Note: the PDK is modified. The flow below ran on IHP SG13G2 with a modified .lib file, in which the cells' delays, pin capacitances and power were randomly rescaled. The results are therefore not those of the original IHP SG13G2. The other PDK files (.lef, .gds, wire RC) are unchanged.

<file path="src/rtl/mdu_iter.sv">
// mdu_iter: iterative MULT/MULTU/DIV/DIVU unit that stalls E until {hi, lo} is ready
module mdu_iter #(
    parameter int WIDTH = 32,
    parameter int CNT_W = 5
) (
    input  logic             clk,
    input  logic             rst,
    input  logic             start_i,
    input  logic [1:0]       op_i,
    input  logic [WIDTH-1:0] a_i,
    input  logic [WIDTH-1:0] b_i,
    input  logic             flush_i,
    output logic             stall_o,
    output logic             done_o,
    output logic             busy_o,
    output logic [WIDTH-1:0] hi_o,
    output logic [WIDTH-1:0] lo_o
);
    typedef enum logic [1:0] {IDLE, MUL, DIV, DONE} state_t;

    state_t             state;
    logic [CNT_W-1:0]   cnt;
    logic               mulSigned;
    logic               negQ;
    logic               negR;
    logic [WIDTH-1:0]   aReg;
    logic [WIDTH-1:0]   bReg;
    logic [WIDTH-1:0]   rem;
    logic [WIDTH-1:0]   quo;

    // Operand signs are only meaningful for the signed ops (op_i[0] == 0)
    logic               aNeg;
    logic               bNeg;
    logic [WIDTH-1:0]   aMag;
    logic [WIDTH-1:0]   bMag;
    assign aNeg = ~op_i[0] & a_i[WIDTH-1];
    assign bNeg = ~op_i[0] & b_i[WIDTH-1];
    assign aMag = aNeg ? -a_i : a_i;
    assign bMag = bNeg ? -b_i : b_i;

    // Multiply on 2*WIDTH extended operands so one multiplier serves both signednesses
    logic [2*WIDTH-1:0] extA;
    logic [2*WIDTH-1:0] extB;
    logic [2*WIDTH-1:0] product;
    assign extA    = {{WIDTH{mulSigned & aReg[WIDTH-1]}}, aReg};
    assign extB    = {{WIDTH{mulSigned & bReg[WIDTH-1]}}, bReg};
    assign product = extA * extB;

    // Restoring step: dividend bits shift out of quo's top as quotient bits shift in
    logic [WIDTH:0]     diff;
    logic               take;
    logic [WIDTH-1:0]   remNext;
    logic [WIDTH-1:0]   quoNext;
    assign diff    = {rem, quo[WIDTH-1]} - {1'b0, bReg};
    assign take    = ~diff[WIDTH];
    assign remNext = take ? diff[WIDTH-1:0] : {rem[WIDTH-2:0], quo[WIDTH-1]};
    assign quoNext = {quo[WIDTH-2:0], take};

    assign stall_o = start_i & (state != DONE) & ~flush_i & ~rst;
    assign done_o  = (state == DONE);
    assign busy_o  = (state != IDLE);

    // Sequencer, operand latches, divider iteration and result registers
    always_ff @(posedge clk) begin
        if (rst) begin
            state     <= IDLE;
            cnt       <= '0;
            mulSigned <= 1'b0;
            negQ      <= 1'b0;
            negR      <= 1'b0;
            aReg      <= '0;
            bReg      <= '0;
            rem       <= '0;
            quo       <= '0;
            hi_o      <= '0;
            lo_o      <= '0;
        end else if (flush_i) begin
            state <= IDLE;
            cnt   <= '0;
        end else begin
            case (state)
                IDLE: if (start_i) begin
                    mulSigned <= ~op_i[0];
                    negQ      <= aNeg ^ bNeg;
                    negR      <= aNeg;
                    aReg      <= op_i[1] ? aMag : a_i;
                    bReg      <= op_i[1] ? bMag : b_i;
                    rem       <= '0;
                    quo       <= aMag;
                    cnt       <= '0;
                    state     <= op_i[1] ? DIV : MUL;
                end
                MUL: begin
                    hi_o  <= product[2*WIDTH-1:WIDTH];
                    lo_o  <= product[WIDTH-1:0];
                    state <= DONE;
                end
                DIV: begin
                    rem <= remNext;
                    quo <= quoNext;
                    cnt <= cnt + CNT_W'(1);
                    if (cnt == CNT_W'(WIDTH - 1)) begin
                        hi_o  <= negR ? -remNext : remNext;
                        lo_o  <= negQ ? -quoNext : quoNext;
                        state <= DONE;
                    end
                end
                default: state <= IDLE;
            endcase
        end
    end
endmodule

</file>
<file path="config.mk">
export PLATFORM = ihp-sg13g2
export DESIGN_NAME = mdu_iter
export DESIGN_NICKNAME = d
export VERILOG_FILES = /design/src/rtl/mdu_iter.sv
export SDC_FILE = /design/constraint.sdc
export NUM_CORES = 2
export LEC_CHECK = 0
export BUFFER_PORTS_ARGS = -buffer_cell sg13g2_buf_4
export CAP_MARGIN = 10
export CORE_ASPECT_RATIO = 0.5
export CORE_MARGIN = 20
export CORE_UTILIZATION = 35
export CTS_CLUSTER_SIZE = 5
export DETAILED_ROUTE_END_ITERATION = 16
export LIB_FILES = /design/modified/sg13g2_stdcell_typ_1p20V_25C.lib
export PLACE_DENSITY_LB_ADDON = 0.15
export SLEW_MARGIN = 20
export SYNTH_ARGS = -nofsm -noshare
export SYNTH_HDL_FRONTEND = slang
export SYNTH_SLANG_ARGS = --single-unit
</file>
<file path="constraint.sdc">
create_clock -name clk -period 5.4 [get_ports clk]
set_input_delay 1.08 -clock clk [delete_from_list [all_inputs] [get_ports clk]]
set_output_delay 1.08 -clock clk [all_outputs]
set_load 0.02 [all_outputs]
</file>
<file path="ihp-sg13g2_excerpts/config.mk">
# Excerpt of ihp-sg13g2/config.mk
# The design's config.mk overrides what is set with ?=.
export DONT_USE_CELLS += \
sg13g2_lgcp_1 \
sg13g2_sighold \
sg13g2_slgcp_1 \
sg13g2_dfrbp_2
export IO_PLACER_V ?= Metal2
export IO_PLACER_H ?= Metal3
export MIN_ROUTING_LAYER    ?= Metal2
export MAX_ROUTING_LAYER    ?= Metal5
</file>
<file path="ihp-sg13g2_excerpts/tech.lef">
# Excerpt of ihp-sg13g2/lef/sg13g2_tech.lef
LAYER Metal2
  TYPE ROUTING ;
  DIRECTION VERTICAL ;
  PITCH 0.48 ;
  WIDTH 0.20 ;
END Metal2
LAYER Metal3
  TYPE ROUTING ;
  DIRECTION HORIZONTAL ;
  PITCH 0.42 ;
  WIDTH 0.20 ;
END Metal3
LAYER Metal4
  TYPE ROUTING ;
  DIRECTION VERTICAL ;
  PITCH 0.48 ;
  WIDTH 0.20 ;
END Metal4
LAYER Metal5
  TYPE ROUTING ;
  DIRECTION HORIZONTAL ;
  PITCH 0.42 ;
  WIDTH 0.20 ;
END Metal5
# Excerpt of ihp-sg13g2/lef/sg13g2_stdcell.lef
SITE CoreSite
  CLASS CORE ;
  SIZE 0.48 BY 3.78 ;
END CoreSite
</file>
<file path="ihp-sg13g2_excerpts/setRC.tcl">
# Excerpt of ihp-sg13g2/setRC.tcl
# kohm/um and pF/um, for estimates until the routed wires are extracted.
set_layer_rc -layer Metal2 -resistance 2.53519E-03 -capacitance 1.69121E-04
set_layer_rc -layer Metal3 -resistance 1.54329E-03 -capacitance 1.82832E-04
set_layer_rc -layer Metal4 -resistance 6.31424E-04 -capacitance 1.66454E-04
set_layer_rc -layer Metal5 -resistance 6.84051E-04 -capacitance 8.57431E-05
set_wire_rc -signal -resistance 2.07259E-03 -capacitance 1.73072E-04
set_wire_rc -clock -resistance 2.48603E-03 -capacitance 1.44812E-04
</file>
<file path="ihp-sg13g2_excerpts/modified/cells.lib">
/* Modified .lib (not the original IHP SG13G2 values) */
/* Excerpt of the modified library that the flow read. It holds, for a selection of cell families,
   the type with the most total area after synthesis. It also covers part of the worst setup path
   after layout. Some of that path's arcs have their delay table, with only the index points near
   the path's slews and loads. Where several tables fit an arc's edges, the slowest sets its delay;
   tables that set no delay on this path are left out. Further tables are examples, with their first
   few index points only. Everything else is left out. */
/* /design/modified/sg13g2_stdcell_typ_1p20V_25C.lib (modified) */
library (sg13g2_stdcell_typ_1p20V_25C) {
  delay_model : table_lookup;
  capacitive_load_unit (1,pf);
  leakage_power_unit : "1pW";
  time_unit : "1ns";
  voltage_unit : "1V";
  nom_voltage : 1.2;
  power_lut_template (POWER_7x7ds1) {
    variable_1 : input_transition_time;
    variable_2 : total_output_net_capacitance;
  }
  lu_table_template (TIMING_DELAY_7x7ds1) {
    variable_1 : input_net_transition;
    variable_2 : total_output_net_capacitance;
  }
  cell (sg13g2_a21oi_1) {
    area : 9.072;
    cell_leakage_power : 51.5147;
    pin (Y) {
      direction : "output";
      function : "!((A1*A2)+B1)";
    }
    pin (A1) {
      direction : "input";
      capacitance : 0.00226044;
    }
    pin (A2) {
      direction : "input";
      capacitance : 0.00228712;
    }
    pin (B1) {
      direction : "input";
      capacitance : 0.00215872;
    }
  }
  cell (sg13g2_a221oi_1) {
    area : 14.5152;
    pin (Y) {
      direction : "output";
      function : "!((A1*A2)+(B1*B2)+C1)";
      timing () {
        related_pin : "B1";
        timing_sense : negative_unate;
        timing_type : combinational;
        when : "(A1 * !A2 * B2 * !C1)";
        cell_rise (TIMING_DELAY_7x7ds1) {
          index_1 ("0.0186, 0.0966, 0.174");
          index_2 ("0.001, 0.0234, 0.039");
          values ( \
            "0.0916182, 0.284383, 0.416436", \
            "0.117221, 0.312912, 0.445538", \
            "0.135923, 0.33784, 0.470799" \
          );
        }
      }
    }
    pin (A1) {
      direction : "input";
      capacitance : 0.00222491;
    }
    pin (A2) {
      direction : "input";
      capacitance : 0.00225185;
    }
    pin (B1) {
      direction : "input";
      capacitance : 0.0021934;
    }
    pin (B2) {
      direction : "input";
      capacitance : 0.00226544;
    }
    pin (C1) {
      direction : "input";
      capacitance : 0.00214193;
    }
  }
  cell (sg13g2_and2_1) {
    area : 9.072;
    cell_leakage_power : 74.3094;
    pin (X) {
      direction : "output";
      function : "(A*B)";
    }
    pin (A) {
      direction : "input";
      capacitance : 0.00200862;
    }
    pin (B) {
      direction : "input";
      capacitance : 0.00200353;
    }
  }
  cell (sg13g2_and4_2) {
    area : 16.3296;
    pin (X) {
      direction : "output";
      function : "(A*B*C*D)";
      timing () {
        related_pin : "A";
        timing_sense : positive_unate;
        timing_type : combinational;
        cell_rise (TIMING_DELAY_7x7ds1) {
          index_1 ("0.174, 0.3294");
          index_2 ("0.001, 0.0468");
          values ( \
            "0.174166, 0.260588", \
            "0.212374, 0.301255" \
          );
        }
      }
    }
    pin (A) {
      direction : "input";
      capacitance : 0.0018752;
    }
    pin (B) {
      direction : "input";
      capacitance : 0.00196914;
    }
    pin (C) {
      direction : "input";
      capacitance : 0.00196741;
    }
    pin (D) {
      direction : "input";
      capacitance : 0.00197271;
    }
  }
  cell (sg13g2_buf_1) {
    area : 7.2576;
    cell_leakage_power : 75.0156;
    pin (X) {
      direction : "output";
      function : "A";
    }
    pin (A) {
      direction : "input";
      capacitance : 0.00210495;
    }
  }
  cell (sg13g2_buf_4) {
    area : 14.5152;
    pin (X) {
      direction : "output";
      function : "A";
      timing () {
        related_pin : "A";
        timing_sense : positive_unate;
        timing_type : combinational;
        cell_fall (TIMING_DELAY_7x7ds1) {
          index_1 ("0.0186, 0.0966");
          index_2 ("0.001, 0.0936");
          values ( \
            "0.0580735, 0.117781", \
            "0.0928559, 0.153501" \
          );
        }
      }
    }
    pin (A) {
      direction : "input";
      capacitance : 0.003443;
    }
  }
  cell (sg13g2_dfrbpq_1) {
    area : 48.9888;
    cell_leakage_power : 285.889;
    pin (Q) {
      direction : "output";
      function : "IQ";
    }
    pin (CLK) {
      direction : "input";
      capacitance : 0.00285277;
    }
    pin (D) {
      direction : "input";
      capacitance : 0.00146221;
    }
    pin (RESET_B) {
      direction : "input";
      capacitance : 0.00523926;
    }
    ff (IQ,IQN) {
      clear : "RESET_B'";
      clocked_on : "CLK";
      next_state : "D";
    }
  }
  cell (sg13g2_dfrbpq_2) {
    area : 50.8032;
    pin (Q) {
      direction : "output";
      function : "IQ";
      timing () {
        related_pin : "CLK";
        timing_sense : non_unate;
        timing_type : rising_edge;
        cell_fall (TIMING_DELAY_7x7ds1) {
          index_1 ("0.0186, 0.0966");
          index_2 ("0.078, 0.1296");
          values ( \
            "0.227236, 0.276579", \
            "0.259523, 0.308815" \
          );
        }
      }
    }
    pin (CLK) {
      direction : "input";
      capacitance : 0.00286243;
    }
    pin (D) {
      direction : "input";
      capacitance : 0.00146598;
    }
    pin (RESET_B) {
      direction : "input";
      capacitance : 0.00528464;
    }
    ff (IQ,IQN) {
      clear : "RESET_B'";
      clocked_on : "CLK";
      next_state : "D";
    }
  }
  cell (sg13g2_inv_1) {
    area : 5.4432;
    cell_leakage_power : 31.5016;
    pin (Y) {
      direction : "output";
      function : "!(A)";
      timing () {
        related_pin : "A";
        timing_sense : negative_unate;
        timing_type : combinational;
        cell_rise (TIMING_DELAY_7x7ds1) {
          index_1 ("0.0186, 0.0966, 0.174");
          index_2 ("0.001, 0.0234");
          values ( \
            "0.013984, 0.0577299", \
            "0.0270867, 0.0866177", \
            "0.0336323, 0.1095" \
          );
        }
      }
    }
    pin (A) {
      direction : "input";
      capacitance : 0.00226529;
    }
  }
  cell (sg13g2_mux2_1) {
    area : 18.144;
    cell_leakage_power : 120.706;
    pin (X) {
      direction : "output";
      function : "(!S*A0)+(S*A1)";
      timing () {
        related_pin : "A0";
        timing_sense : positive_unate;
        timing_type : combinational;
        cell_rise (TIMING_DELAY_7x7ds1) {
          index_1 ("0.0186, 0.0966, 0.174");
          index_2 ("0.001, 0.0234, 0.039");
          values ( \
            "0.0824283, 0.156109, 0.202423", \
            "0.119481, 0.193509, 0.239924", \
            "0.144695, 0.219655, 0.266219" \
          );
        }
      }
    }
    pin (A0) {
      direction : "input";
      capacitance : 0.00311422;
    }
    pin (A1) {
      direction : "input";
      capacitance : 0.00323076;
    }
    pin (S) {
      direction : "input";
      capacitance : 0.00565635;
    }
  }
  cell (sg13g2_nand2_1) {
    area : 7.2576;
    cell_leakage_power : 51.9972;
    pin (Y) {
      direction : "output";
      function : "!(A*B)";
      internal_power () {
        related_pin : "B";
        rise_power (POWER_7x7ds1) {
          index_1 ("0.0186, 0.0966");
          index_2 ("0.001, 0.0234");
          values ( \
            "0.0017647, 0.00189817", \
            "0.00162669, 0.00177502" \
          );
        }
      }
    }
    pin (A) {
      direction : "input";
      capacitance : 0.00294365;
    }
    pin (B) {
      direction : "input";
      capacitance : 0.00303768;
    }
  }
  cell (sg13g2_nand3_1) {
    area : 9.072;
    pin (Y) {
      direction : "output";
      function : "!(A*B*C)";
      timing () {
        related_pin : "B";
        timing_sense : negative_unate;
        timing_type : combinational;
        cell_rise (TIMING_DELAY_7x7ds1) {
          index_1 ("0.0186, 0.0966");
          index_2 ("0.001, 0.0234");
          values ( \
            "0.0259927, 0.0819239", \
            "0.0502014, 0.120052" \
          );
        }
      }
    }
    pin (A) {
      direction : "input";
      capacitance : 0.00293737;
    }
    pin (B) {
      direction : "input";
      capacitance : 0.00306968;
    }
    pin (C) {
      direction : "input";
      capacitance : 0.00303875;
    }
  }
  cell (sg13g2_nor2_1) {
    area : 7.2576;
    cell_leakage_power : 50.5833;
    pin (Y) {
      direction : "output";
      function : "!(A+B)";
    }
    pin (A) {
      direction : "input";
      capacitance : 0.00285824;
    }
    pin (B) {
      direction : "input";
      capacitance : 0.00274392;
    }
  }
  cell (sg13g2_nor4_2) {
    area : 21.7728;
    pin (Y) {
      direction : "output";
      function : "!(A+B+C+D)";
      timing () {
        related_pin : "B";
        timing_sense : negative_unate;
        timing_type : combinational;
        cell_rise (TIMING_DELAY_7x7ds1) {
          index_1 ("0.0186, 0.0966, 0.174");
          index_2 ("0.001, 0.0468");
          values ( \
            "0.0968258, 0.3469", \
            "0.119913, 0.371196", \
            "0.134938, 0.390519" \
          );
        }
      }
    }
    pin (A) {
      direction : "input";
      capacitance : 0.00541335;
    }
    pin (B) {
      direction : "input";
      capacitance : 0.00537413;
    }
    pin (C) {
      direction : "input";
      capacitance : 0.00533174;
    }
    pin (D) {
      direction : "input";
      capacitance : 0.00520193;
    }
  }
  cell (sg13g2_o21ai_1) {
    area : 9.072;
    cell_leakage_power : 59.5208;
    pin (Y) {
      direction : "output";
      function : "!((A1+A2)*B1)";
      timing () {
        related_pin : "A2";
        timing_sense : negative_unate;
        timing_type : combinational;
        cell_fall (TIMING_DELAY_7x7ds1) {
          index_1 ("0.0186, 0.0966, 0.174");
          index_2 ("0.001, 0.0234");
          values ( \
            "0.0314579, 0.106938", \
            "0.0500525, 0.134993", \
            "0.060217, 0.158122" \
          );
        }
      }
      internal_power () {
        related_pin : "B1";
        rise_power (POWER_7x7ds1) {
          index_1 ("0.0186, 0.0966");
          index_2 ("0.001, 0.0234, 0.039");
          values ( \
            "0.00170888, 0.00222709, 0.0022194", \
            "0.00155412, 0.00198893, 0.00202825" \
          );
        }
      }
    }
    pin (A1) {
      direction : "input";
      capacitance : 0.00266352;
    }
    pin (A2) {
      direction : "input";
      capacitance : 0.00263907;
    }
    pin (B1) {
      direction : "input";
      capacitance : 0.00253561;
    }
  }
  cell (sg13g2_or2_1) {
    area : 9.072;
    cell_leakage_power : 85.0223;
    pin (X) {
      direction : "output";
      function : "(A+B)";
    }
    pin (A) {
      direction : "input";
      capacitance : 0.00207375;
    }
    pin (B) {
      direction : "input";
      capacitance : 0.00192958;
    }
  }
  cell (sg13g2_or3_1) {
    area : 12.7008;
    pin (X) {
      direction : "output";
      function : "(A+B+C)";
      timing () {
        related_pin : "A";
        timing_sense : positive_unate;
        timing_type : combinational;
        cell_fall (TIMING_DELAY_7x7ds1) {
          index_1 ("0.0186, 0.0966");
          index_2 ("0.001, 0.0234");
          values ( \
            "0.107702, 0.168406", \
            "0.129578, 0.190408" \
          );
        }
      }
    }
    pin (A) {
      direction : "input";
      capacitance : 0.00217915;
    }
    pin (B) {
      direction : "input";
      capacitance : 0.00212321;
    }
    pin (C) {
      direction : "input";
      capacitance : 0.00201859;
    }
  }
  cell (sg13g2_tiehi) {
    area : 7.2576;
    cell_leakage_power : 42.3883;
    pin (L_HI) {
      direction : "output";
      function : "1";
    }
  }
  cell (sg13g2_xnor2_1) {
    area : 14.5152;
    cell_leakage_power : 112.965;
    pin (Y) {
      direction : "output";
      function : "!(A^B)";
      internal_power () {
        related_pin : "B";
        rise_power (POWER_7x7ds1) {
          index_1 ("0.0186, 0.0966, 0.174");
          index_2 ("0.001, 0.0234");
          values ( \
            "0.00620463, 0.00617885", \
            "0.00594163, 0.00606459", \
            "0.00594598, 0.00607547" \
          );
        }
      }
    }
    pin (A) {
      direction : "input";
      capacitance : 0.00432878;
    }
    pin (B) {
      direction : "input";
      capacitance : 0.003918;
    }
  }
  cell (sg13g2_xor2_1) {
    area : 14.5152;
    pin (X) {
      direction : "output";
      function : "(A^B)";
      timing () {
        related_pin : "B";
        timing_sense : non_unate;
        timing_type : combinational;
        cell_fall (TIMING_DELAY_7x7ds1) {
          index_1 ("0.0186, 0.0966");
          index_2 ("0.001, 0.0234");
          values ( \
            "0.032016, 0.110004", \
            "0.0560983, 0.144427" \
          );
        }
      }
    }
    pin (A) {
      direction : "input";
      capacitance : 0.00442386;
    }
    pin (B) {
      direction : "input";
      capacitance : 0.00395442;
    }
  }
}
</file>
(results with the modified .lib)
**Yosys cells after proc, flatten, opt, wreduce, memory -nomap -nowiden**

Cells that the tools add are included.

- Bits in latches: 0
- Bits in read-only memories: 0
- Bits of input ports: 70
- RAM bits: 0
- Output and inout port bits: 67
- Flip-flop bits (word level): 202
- Memories kept: 0

- Equal/unequal tests: 7
- $lt $le $gt $ge: 0
- Bitwise gates (word level): 12
- Add/subtract/negate cells: 6
- Multiply operators: 1
- Shift operators: 0
- Muxes and demuxes: 21
- Divide/modulo/power cells: 0
- Reductions and logical operators: 10

Operators by type and width:

| kind | number |
|---|---|
| $mux 32 | 11 |
| $pmux 32 s2 | 4 |
| $neg 32->32 | 4 |
| $mul 33x33->64 | 1 |
| $sub 33x32->33 | 1 |
| $pmux 5 s2 | 1 |
| $reduce_and 3->1 | 3 |
| $and 1x1->1 | 7 |
| $mux 2 | 3 |
| $ne 2x2->1 const B | 3 |
| $pmux 2 s3 | 1 |
| $reduce_bool 2->1 | 3 |
| $add 5x1->5 const B | 1 |
| $eq 5x5->1 const B | 1 |
| $mux 5 | 1 |
| $eq 2x2->1 const B | 2 |
| $not 1->1 | 4 |
| $reduce_and 2->1 | 2 |
| $eq 2x1->1 const B | 1 |
| $logic_not 2->1 | 1 |
| $reduce_or 2->1 | 1 |
| $xor 1x1->1 | 1 |

**Logic depth before layout (Yosys ltp)**

- Depth in word-level cells: 6
- Depth in mapped cells: 50
- Depth with buffers taken out: 33

**Worst setup path after synthesis**

Ideal clock, no wire load.

- Kind: reg2reg
- Start point: register bReg[1]
- End point: register hi_o[31]
- Period minus slack after synthesis: 4,187 ps
- Buffers on the path: 16
- Data arrival time: 4,070 ps
- Slack: 1,213 ps
- Data required time: 5,282 ps
- Stages on the path, launching flop included: 49
- Path through: dfrbpq_1 > buf_8 > nand2b_2 > a221oi_1 > buf_2 > nor3_1 > o21ai_1 > o21ai_1 > a21oi_2 > o21ai_1 > nand3_1 > buf_2 > nand3_1 > a221oi_1 > o21ai_1 > buf_2 > o21ai_1 > buf_2 > (+13 left out) > nand2_1 > xnor2_1 > nor4_2 > buf_4 > and4_1 > buf_4 > nand4_1 > buf_2 > or3_1 > buf_4 > nor2_2 > nand3_1 > or3_1 > buf_4 > or3_1 > o21ai_1 > xor2_1 > a221oi_1

- Longest elaborated chain between the ends: 6
- Elaborated cells on any way between the ends: 7

RTL lines:

| what | RTL line | source |
|---|---|---|
| start, declared | 27 | `logic [WIDTH-1:0] bReg;` |
| start signal, assigned | 87 | `bReg <= op_i[1] ? bMag : b_i;` |
| $sub 33x32->33 | 54 | `assign diff = {rem, quo[WIDTH-1]} - {1'b0, bReg};` |
| $mux 32 | 56 | `assign remNext = take ? diff[WIDTH-1:0] : {rem[WIDTH-2:0], quo[WIDTH-1]};` |
| $neg 32->32 | 103 | `hi_o <= negR ? -remNext : remNext;` |
| $mux 32 | 103 |  |
| $mux 32 | 102 | `if (cnt == CNT_W'(WIDTH - 1)) begin` |
| $pmux 32 s2 * | 81 | `case (state)` |
| end signal, assigned | 94 | `hi_o <= product[2*WIDTH-1:WIDTH];` |
| end signal, assigned | 103 |  |
| end, declared | 16 | `output logic [WIDTH-1:0] hi_o,` |

Mark *: on every way between the ends. The rest lies on a longest branch, timed or not. The select of a mux whose other input is x is not followed.
A chain may end at the register's enable or synchronous reset.

**Worst setup path after layout**

- Start point: register bReg[2]
- End point: register hi_o[31]

Same word-level chain as after synthesis.

**Cells and area after synthesis, for the excerpt's cell types**

Cells by type:

| cell | number | total area (um^2) |
|---|---|---|
| xnor2_1 | 1,767 | 25,648.4 |
| nand2_1 | 1,898 | 13,774.9 |
| o21ai_1 | 1,115 | 10,115.3 |
| dfrbpq_1 | 202 | 9,895.7 |
| xor2_1 | 613 | 8,897.8 |
| a21oi_1 | 828 | 7,511.6 |
| buf_1 | 1,012 | 7,344.7 |
| nor2_1 | 975 | 7,076.2 |
| and2_1 | 290 | 2,630.9 |
| buf_4 | 169 | 2,453.1 |
| or2_1 | 264 | 2,395.0 |
| nand3_1 | 246 | 2,231.7 |
| inv_1 | 237 | 1,290.0 |
| a221oi_1 | 82 | 1,190.2 |
| or3_1 | 85 | 1,079.6 |
| mux2_1 | 46 | 834.6 |
| nor4_2 | 9 | 196.0 |
| tiehi | 1 | 7.3 |
| types not in the excerpt (21) | 2,386 | 29,177.7 |
| all cells | 12,225 | 133,750.7 |

**Cell delays on the worst setup path of the routed design**

Extracted parasitics: loads include the wires, and delays are computed at the effective capacitance, not at the whole load.

- Kind: reg2reg
- Launch clock arrival: 0.2514 ns

Arcs:

| cell | arc | transitions | input wire delay (ns) | input slew (ns) | load (pF) | cell delay (ns) | output arrival (ns) |
|---|---|---|---|---|---|---|---|
| dfrbpq_2 | CLK->Q | rise->fall | 0.0000 | 0.0201 | 0.0818 | 0.2278 | 0.4792 |
| buf_1 | A->X | fall->fall | 0.0004 | 0.1150 | 0.0059 | 0.0954 | 0.5750 |
| buf_1 | A->X | fall->fall | 0.0001 | 0.0283 | 0.0051 | 0.0622 | 0.6373 |
| buf_1 | A->X | fall->fall | 0.0000 | 0.0238 | 0.0463 | 0.1493 | 0.7866 |
| a221oi_1 | A1->Y | fall->rise | 0.0009 | 0.1375 | 0.0129 | 0.2442 | 1.0317 |
| nor3_1 | C->Y | rise->fall | 0.0002 | 0.2121 | 0.0043 | 0.0718 | 1.1036 |
| o21ai_1 | A2->Y | fall->rise | 0.0001 | 0.0507 | 0.0111 | 0.1143 | 1.2180 |
| o21ai_1 | A1->Y | rise->fall | 0.0001 | 0.1134 | 0.0155 | 0.1163 | 1.3344 |
| a21oi_2 | A1->Y | fall->rise | 0.0003 | 0.0902 | 0.0151 | 0.1048 | 1.4395 |
| o21ai_1 | A2->Y | rise->fall | 0.0002 | 0.0829 | 0.0081 | 0.0732 | 1.5128 |
| nand3_1 | B->Y | fall->rise | 0.0001 | 0.0690 | 0.0131 | 0.0766 | 1.5895 |
| nand3_1 | B->Y | rise->fall | 0.0001 | 0.0656 | 0.0108 | 0.1145 | 1.7042 |
| (+14 left out) | -- | -- | -- | -- | -- | -- | -- |
| nor4_2 | B->Y | fall->rise | 0.0006 | 0.1544 | 0.0191 | 0.2313 | 3.8930 |
| and4_2 | A->X | rise->rise | 0.0004 | 0.1965 | 0.0270 | 0.2287 | 4.1221 |
| nand4_1 | C->Y | rise->fall | 0.0006 | 0.0778 | 0.0042 | 0.1096 | 4.2322 |
| buf_4 | A->X | fall->fall | 0.0000 | 0.0890 | 0.0188 | 0.1010 | 4.3333 |
| or3_1 | A->X | fall->fall | 0.0004 | 0.0285 | 0.0219 | 0.1667 | 4.5004 |
| nor2_2 | B->Y | fall->rise | 0.0006 | 0.0765 | 0.0084 | 0.0656 | 4.5666 |
| nand3_1 | B->Y | rise->fall | 0.0001 | 0.0596 | 0.0113 | 0.1156 | 4.6823 |
| or3_1 | C->X | fall->fall | 0.0002 | 0.1140 | 0.0114 | 0.1472 | 4.8297 |
| or3_1 | A->X | fall->fall | 0.0001 | 0.0480 | 0.0079 | 0.1346 | 4.9644 |
| o21ai_1 | A2->Y | fall->rise | 0.0001 | 0.0386 | 0.0050 | 0.0756 | 5.0400 |
| xor2_1 | B->X | rise->fall | 0.0000 | 0.0707 | 0.0060 | 0.0670 | 5.1071 |
| a221oi_1 | B1->Y | fall->rise | 0.0001 | 0.0505 | 0.0033 | 0.1219 | 5.2290 |

- Data arrival time: 5.2290 ns
- Data required time: 5.5260 ns
- Slack: 0.2970 ns

(results with the modified .lib)
==> out/results.ini <==
[place]
dp_hpwl_um=298000
gp_congestion=0.478
port-buffer-count=136

[final_layout]
layout-drive-gt1-share=0.0646
layout_commonest_cell=nand2_1
areaGrowthSynthToFinish_pct=-0.641
utilization=0.353
fin_nets=12286
layout_common_cells=nand2_1, xnor2_1, o21ai_1

[grt]
use_metal3=0.168
antenna_found_initial=7
grt_use_metal2=0.224
grt_pass1_wl_um=508000
grtUsageTotal=0.0972
overflow=0
grt_max_degree=9
grt_pass1_vias=71819
grtUsagemetal4=0.00118
busiest_layer=Metal2

[sta]
clock.fmax_mhz=196
drv_slew=0
fin_crit_sh=0.945
slew_headroom=0.788
post-route-min-period_ns=5.10
worst_pin_slew_ns=0.531
setup_viol=0
rsz0062_at_grt=yes
whs_ns=0.254
fanout_violations=1
finalClockSkew_ns=0.0161
finalHoldViolations=0

[drt]
wirelength_um=349000
wl_metal3_um=160000
drt_pass1_iterations=5
drt-metal2-wl_um=177000
drt_iter0_markers=3822
antenna_left=0
drc=0
dr_wl_metal4_um=12000
avgViaCountPerCell=6.22
vias=76088
wl_per_cell_um=28.6

[critical_path]
crit_type=reg -> reg
crit_arrival_ns=5.23
endpoint_kind=flop
critPathSlowestCell=a221oi_1
crit_fanout=8
cp_common_cell=o21ai_1
worst_path_largest_cell_delay_ns=0.24
required_ns=5.53
critPathLaunch=bReg[2]
critical_path.startpoint_type=flop
rr_startpoint=bReg[2]

[die]
num_rows=114
die_w_um=914
design.die.area_mm2=0.436
die_y_um=477
start_util=0.355
core-area_mm2=0.377
io_pins=137
n_tap_cell=0

[clocking]
cts_sinks=202
path_clk_slew_ns=0.02
cts_tree=built
cts_root_buffer=buf_16
cts_inserted_buffers=50
clock_path_buffers=3
clock_latency_ns=0.26
cts.htree.levels=3

[power]
leakage_nw=11200
p_per_area_mw_per_mm2=50.7
ir_drop_mv=8.48

[outcome]
status=finished with violations
violations=max-fanout violations

[worst_hold_path]
min_from=hi_o[22]
worstHoldPathType=reg -> reg

[yosys]
avgSynthCellArea_um2=10.9
synth_cell_type_count=39
ys_seq_area_frac=0.0740
ys_warn_count=1
synth_seq_cells=202
syn_inst=12225
synthFlopType=dfrbpq_1
synth.cell_area_mm2=0.134

[run]
cap_violations=0

## synth_stat cells (all sizes together), types with 241 or more instances
| cell | count | area share |
|---|---|---|
| a21o | 275 | 0.026 |
| a21oi | 845 | 0.058 |
| a22oi | 327 | 0.027 |
| and2 | 290 | 0.020 |
| buf | 1861 | 0.15 |
| inv | 241 | 0.0099 |
| nand2 | 1905 | 0.10 |
| nand2b | 251 | 0.017 |
| nand3 | 246 | 0.017 |
| nand4 | 280 | 0.023 |
| nor2 | 983 | 0.054 |
| o21ai | 1115 | 0.076 |
| or2 | 264 | 0.018 |
| xnor2 | 1767 | 0.19 |
| xor2 | 613 | 0.067 |
## repair_timing
action | CTS | global route
endpoints found under the setup margin | 4 | 23
resized for setup | 4 | 349
hold buffers | 0 | 0
pin swaps | 1 | 384
setup buffers | 0 | 388
cloned | 0 | 0
endpoints found under the hold margin | 0 | 0
## area by class of cell
class                   instances  area (µm²)
fillers                     25911      244000
multi-input cells            9920      103000
diodes                          4        21.8
tie cells                     202        1470
clock inverters                 1        7.26
repair buffers               1599       14800
inverters                     241        1320
clock buffers                  58        2600
flip-flops and latches        202        9960
## per-stage QoR
stage / power, W / cell area, µm² / TNS [ns] / cells / setup WS, ns
6_report: 0.00674 / 133000 / 0 / 12227 / 0.297
4_1_cts: 0.00658 / 128000 / 0 / 11837 / 0.00299
5_1_grt: 0.00711 / 133000 / -0.546 / 12223 / -0.0837
2_1_floorplan: 0.00394 / 135000 / 0 / 12426 / 1.21
3_5_place_dp: 0.00443 / 126000 / -0.0824 / 11778 / -0.0523
3_3_place_gp: 0.00443 / 126000 / -0.0164 / 11777 / -0.0164
## logic make-up (layout without fill, tap and decap cells)
family | Yosys count | in the layout | synth area share
AOI/OAI and AO/OA | 2644 | 2644 | 0.195
and+or+nand+nor | 4850 | 4850 | 0.304
xor gates and xnor gates | 2380 | 2380 | 0.258
buffers and inverters | 2102 | 1899 | 0.162
muxes | 46 | 46 | 0.00624
other | 1 | 206 | 0.0000543
DFF | 202 | 202 | 0.0740
## flip-flops by register name (all words and copies together), names as in the netlist, 2 cells and up
name	cells
lo_o	32
hi_o	32
cnt	5
aReg	32
bReg	32
quo	32
rem	32
state	2
## worst max-delay path: cells and delay by family, from the launching register on
| kind | cells | cell delay (ns) |
|---|---|---|
| buf+inv | 6 | 0.69 |
| compound gates | 13 | 1.68 |
| flops | 1 | 0.23 |
| simple gates | 16 | 2.13 |
| xor+xnor | 2 | 0.24 |
## layer usage
| metal | up-vias | share of wire |
|---|---|---|
| Metal5 | - | 0.00046 |
| Metal4 | 20 | 0.034 |
| Metal3 | 1549 | 0.46 |
| Metal2 | 35152 | 0.51 |
| Metal1 | 39367 | - |
## report_power, final
group	internal, W	total (W)	switching (W)
sequential	0.00188	0.00195	0.0000680
clock	0.00148	0.00214	0.000657
combinational	0.000967	0.00264	0.00167
## path summary, 6_finish.rpt
kind	cells after the start	slack [ns]	end
hold reg to reg	2	0.25	hi_o[22]
setup / recovery	37	0.30	hi_o[31]
hold / removal	2	0.25	hi_o[22]
setup reg to reg	37	0.30	hi_o[31]
(Power assumes the default switching activity.)
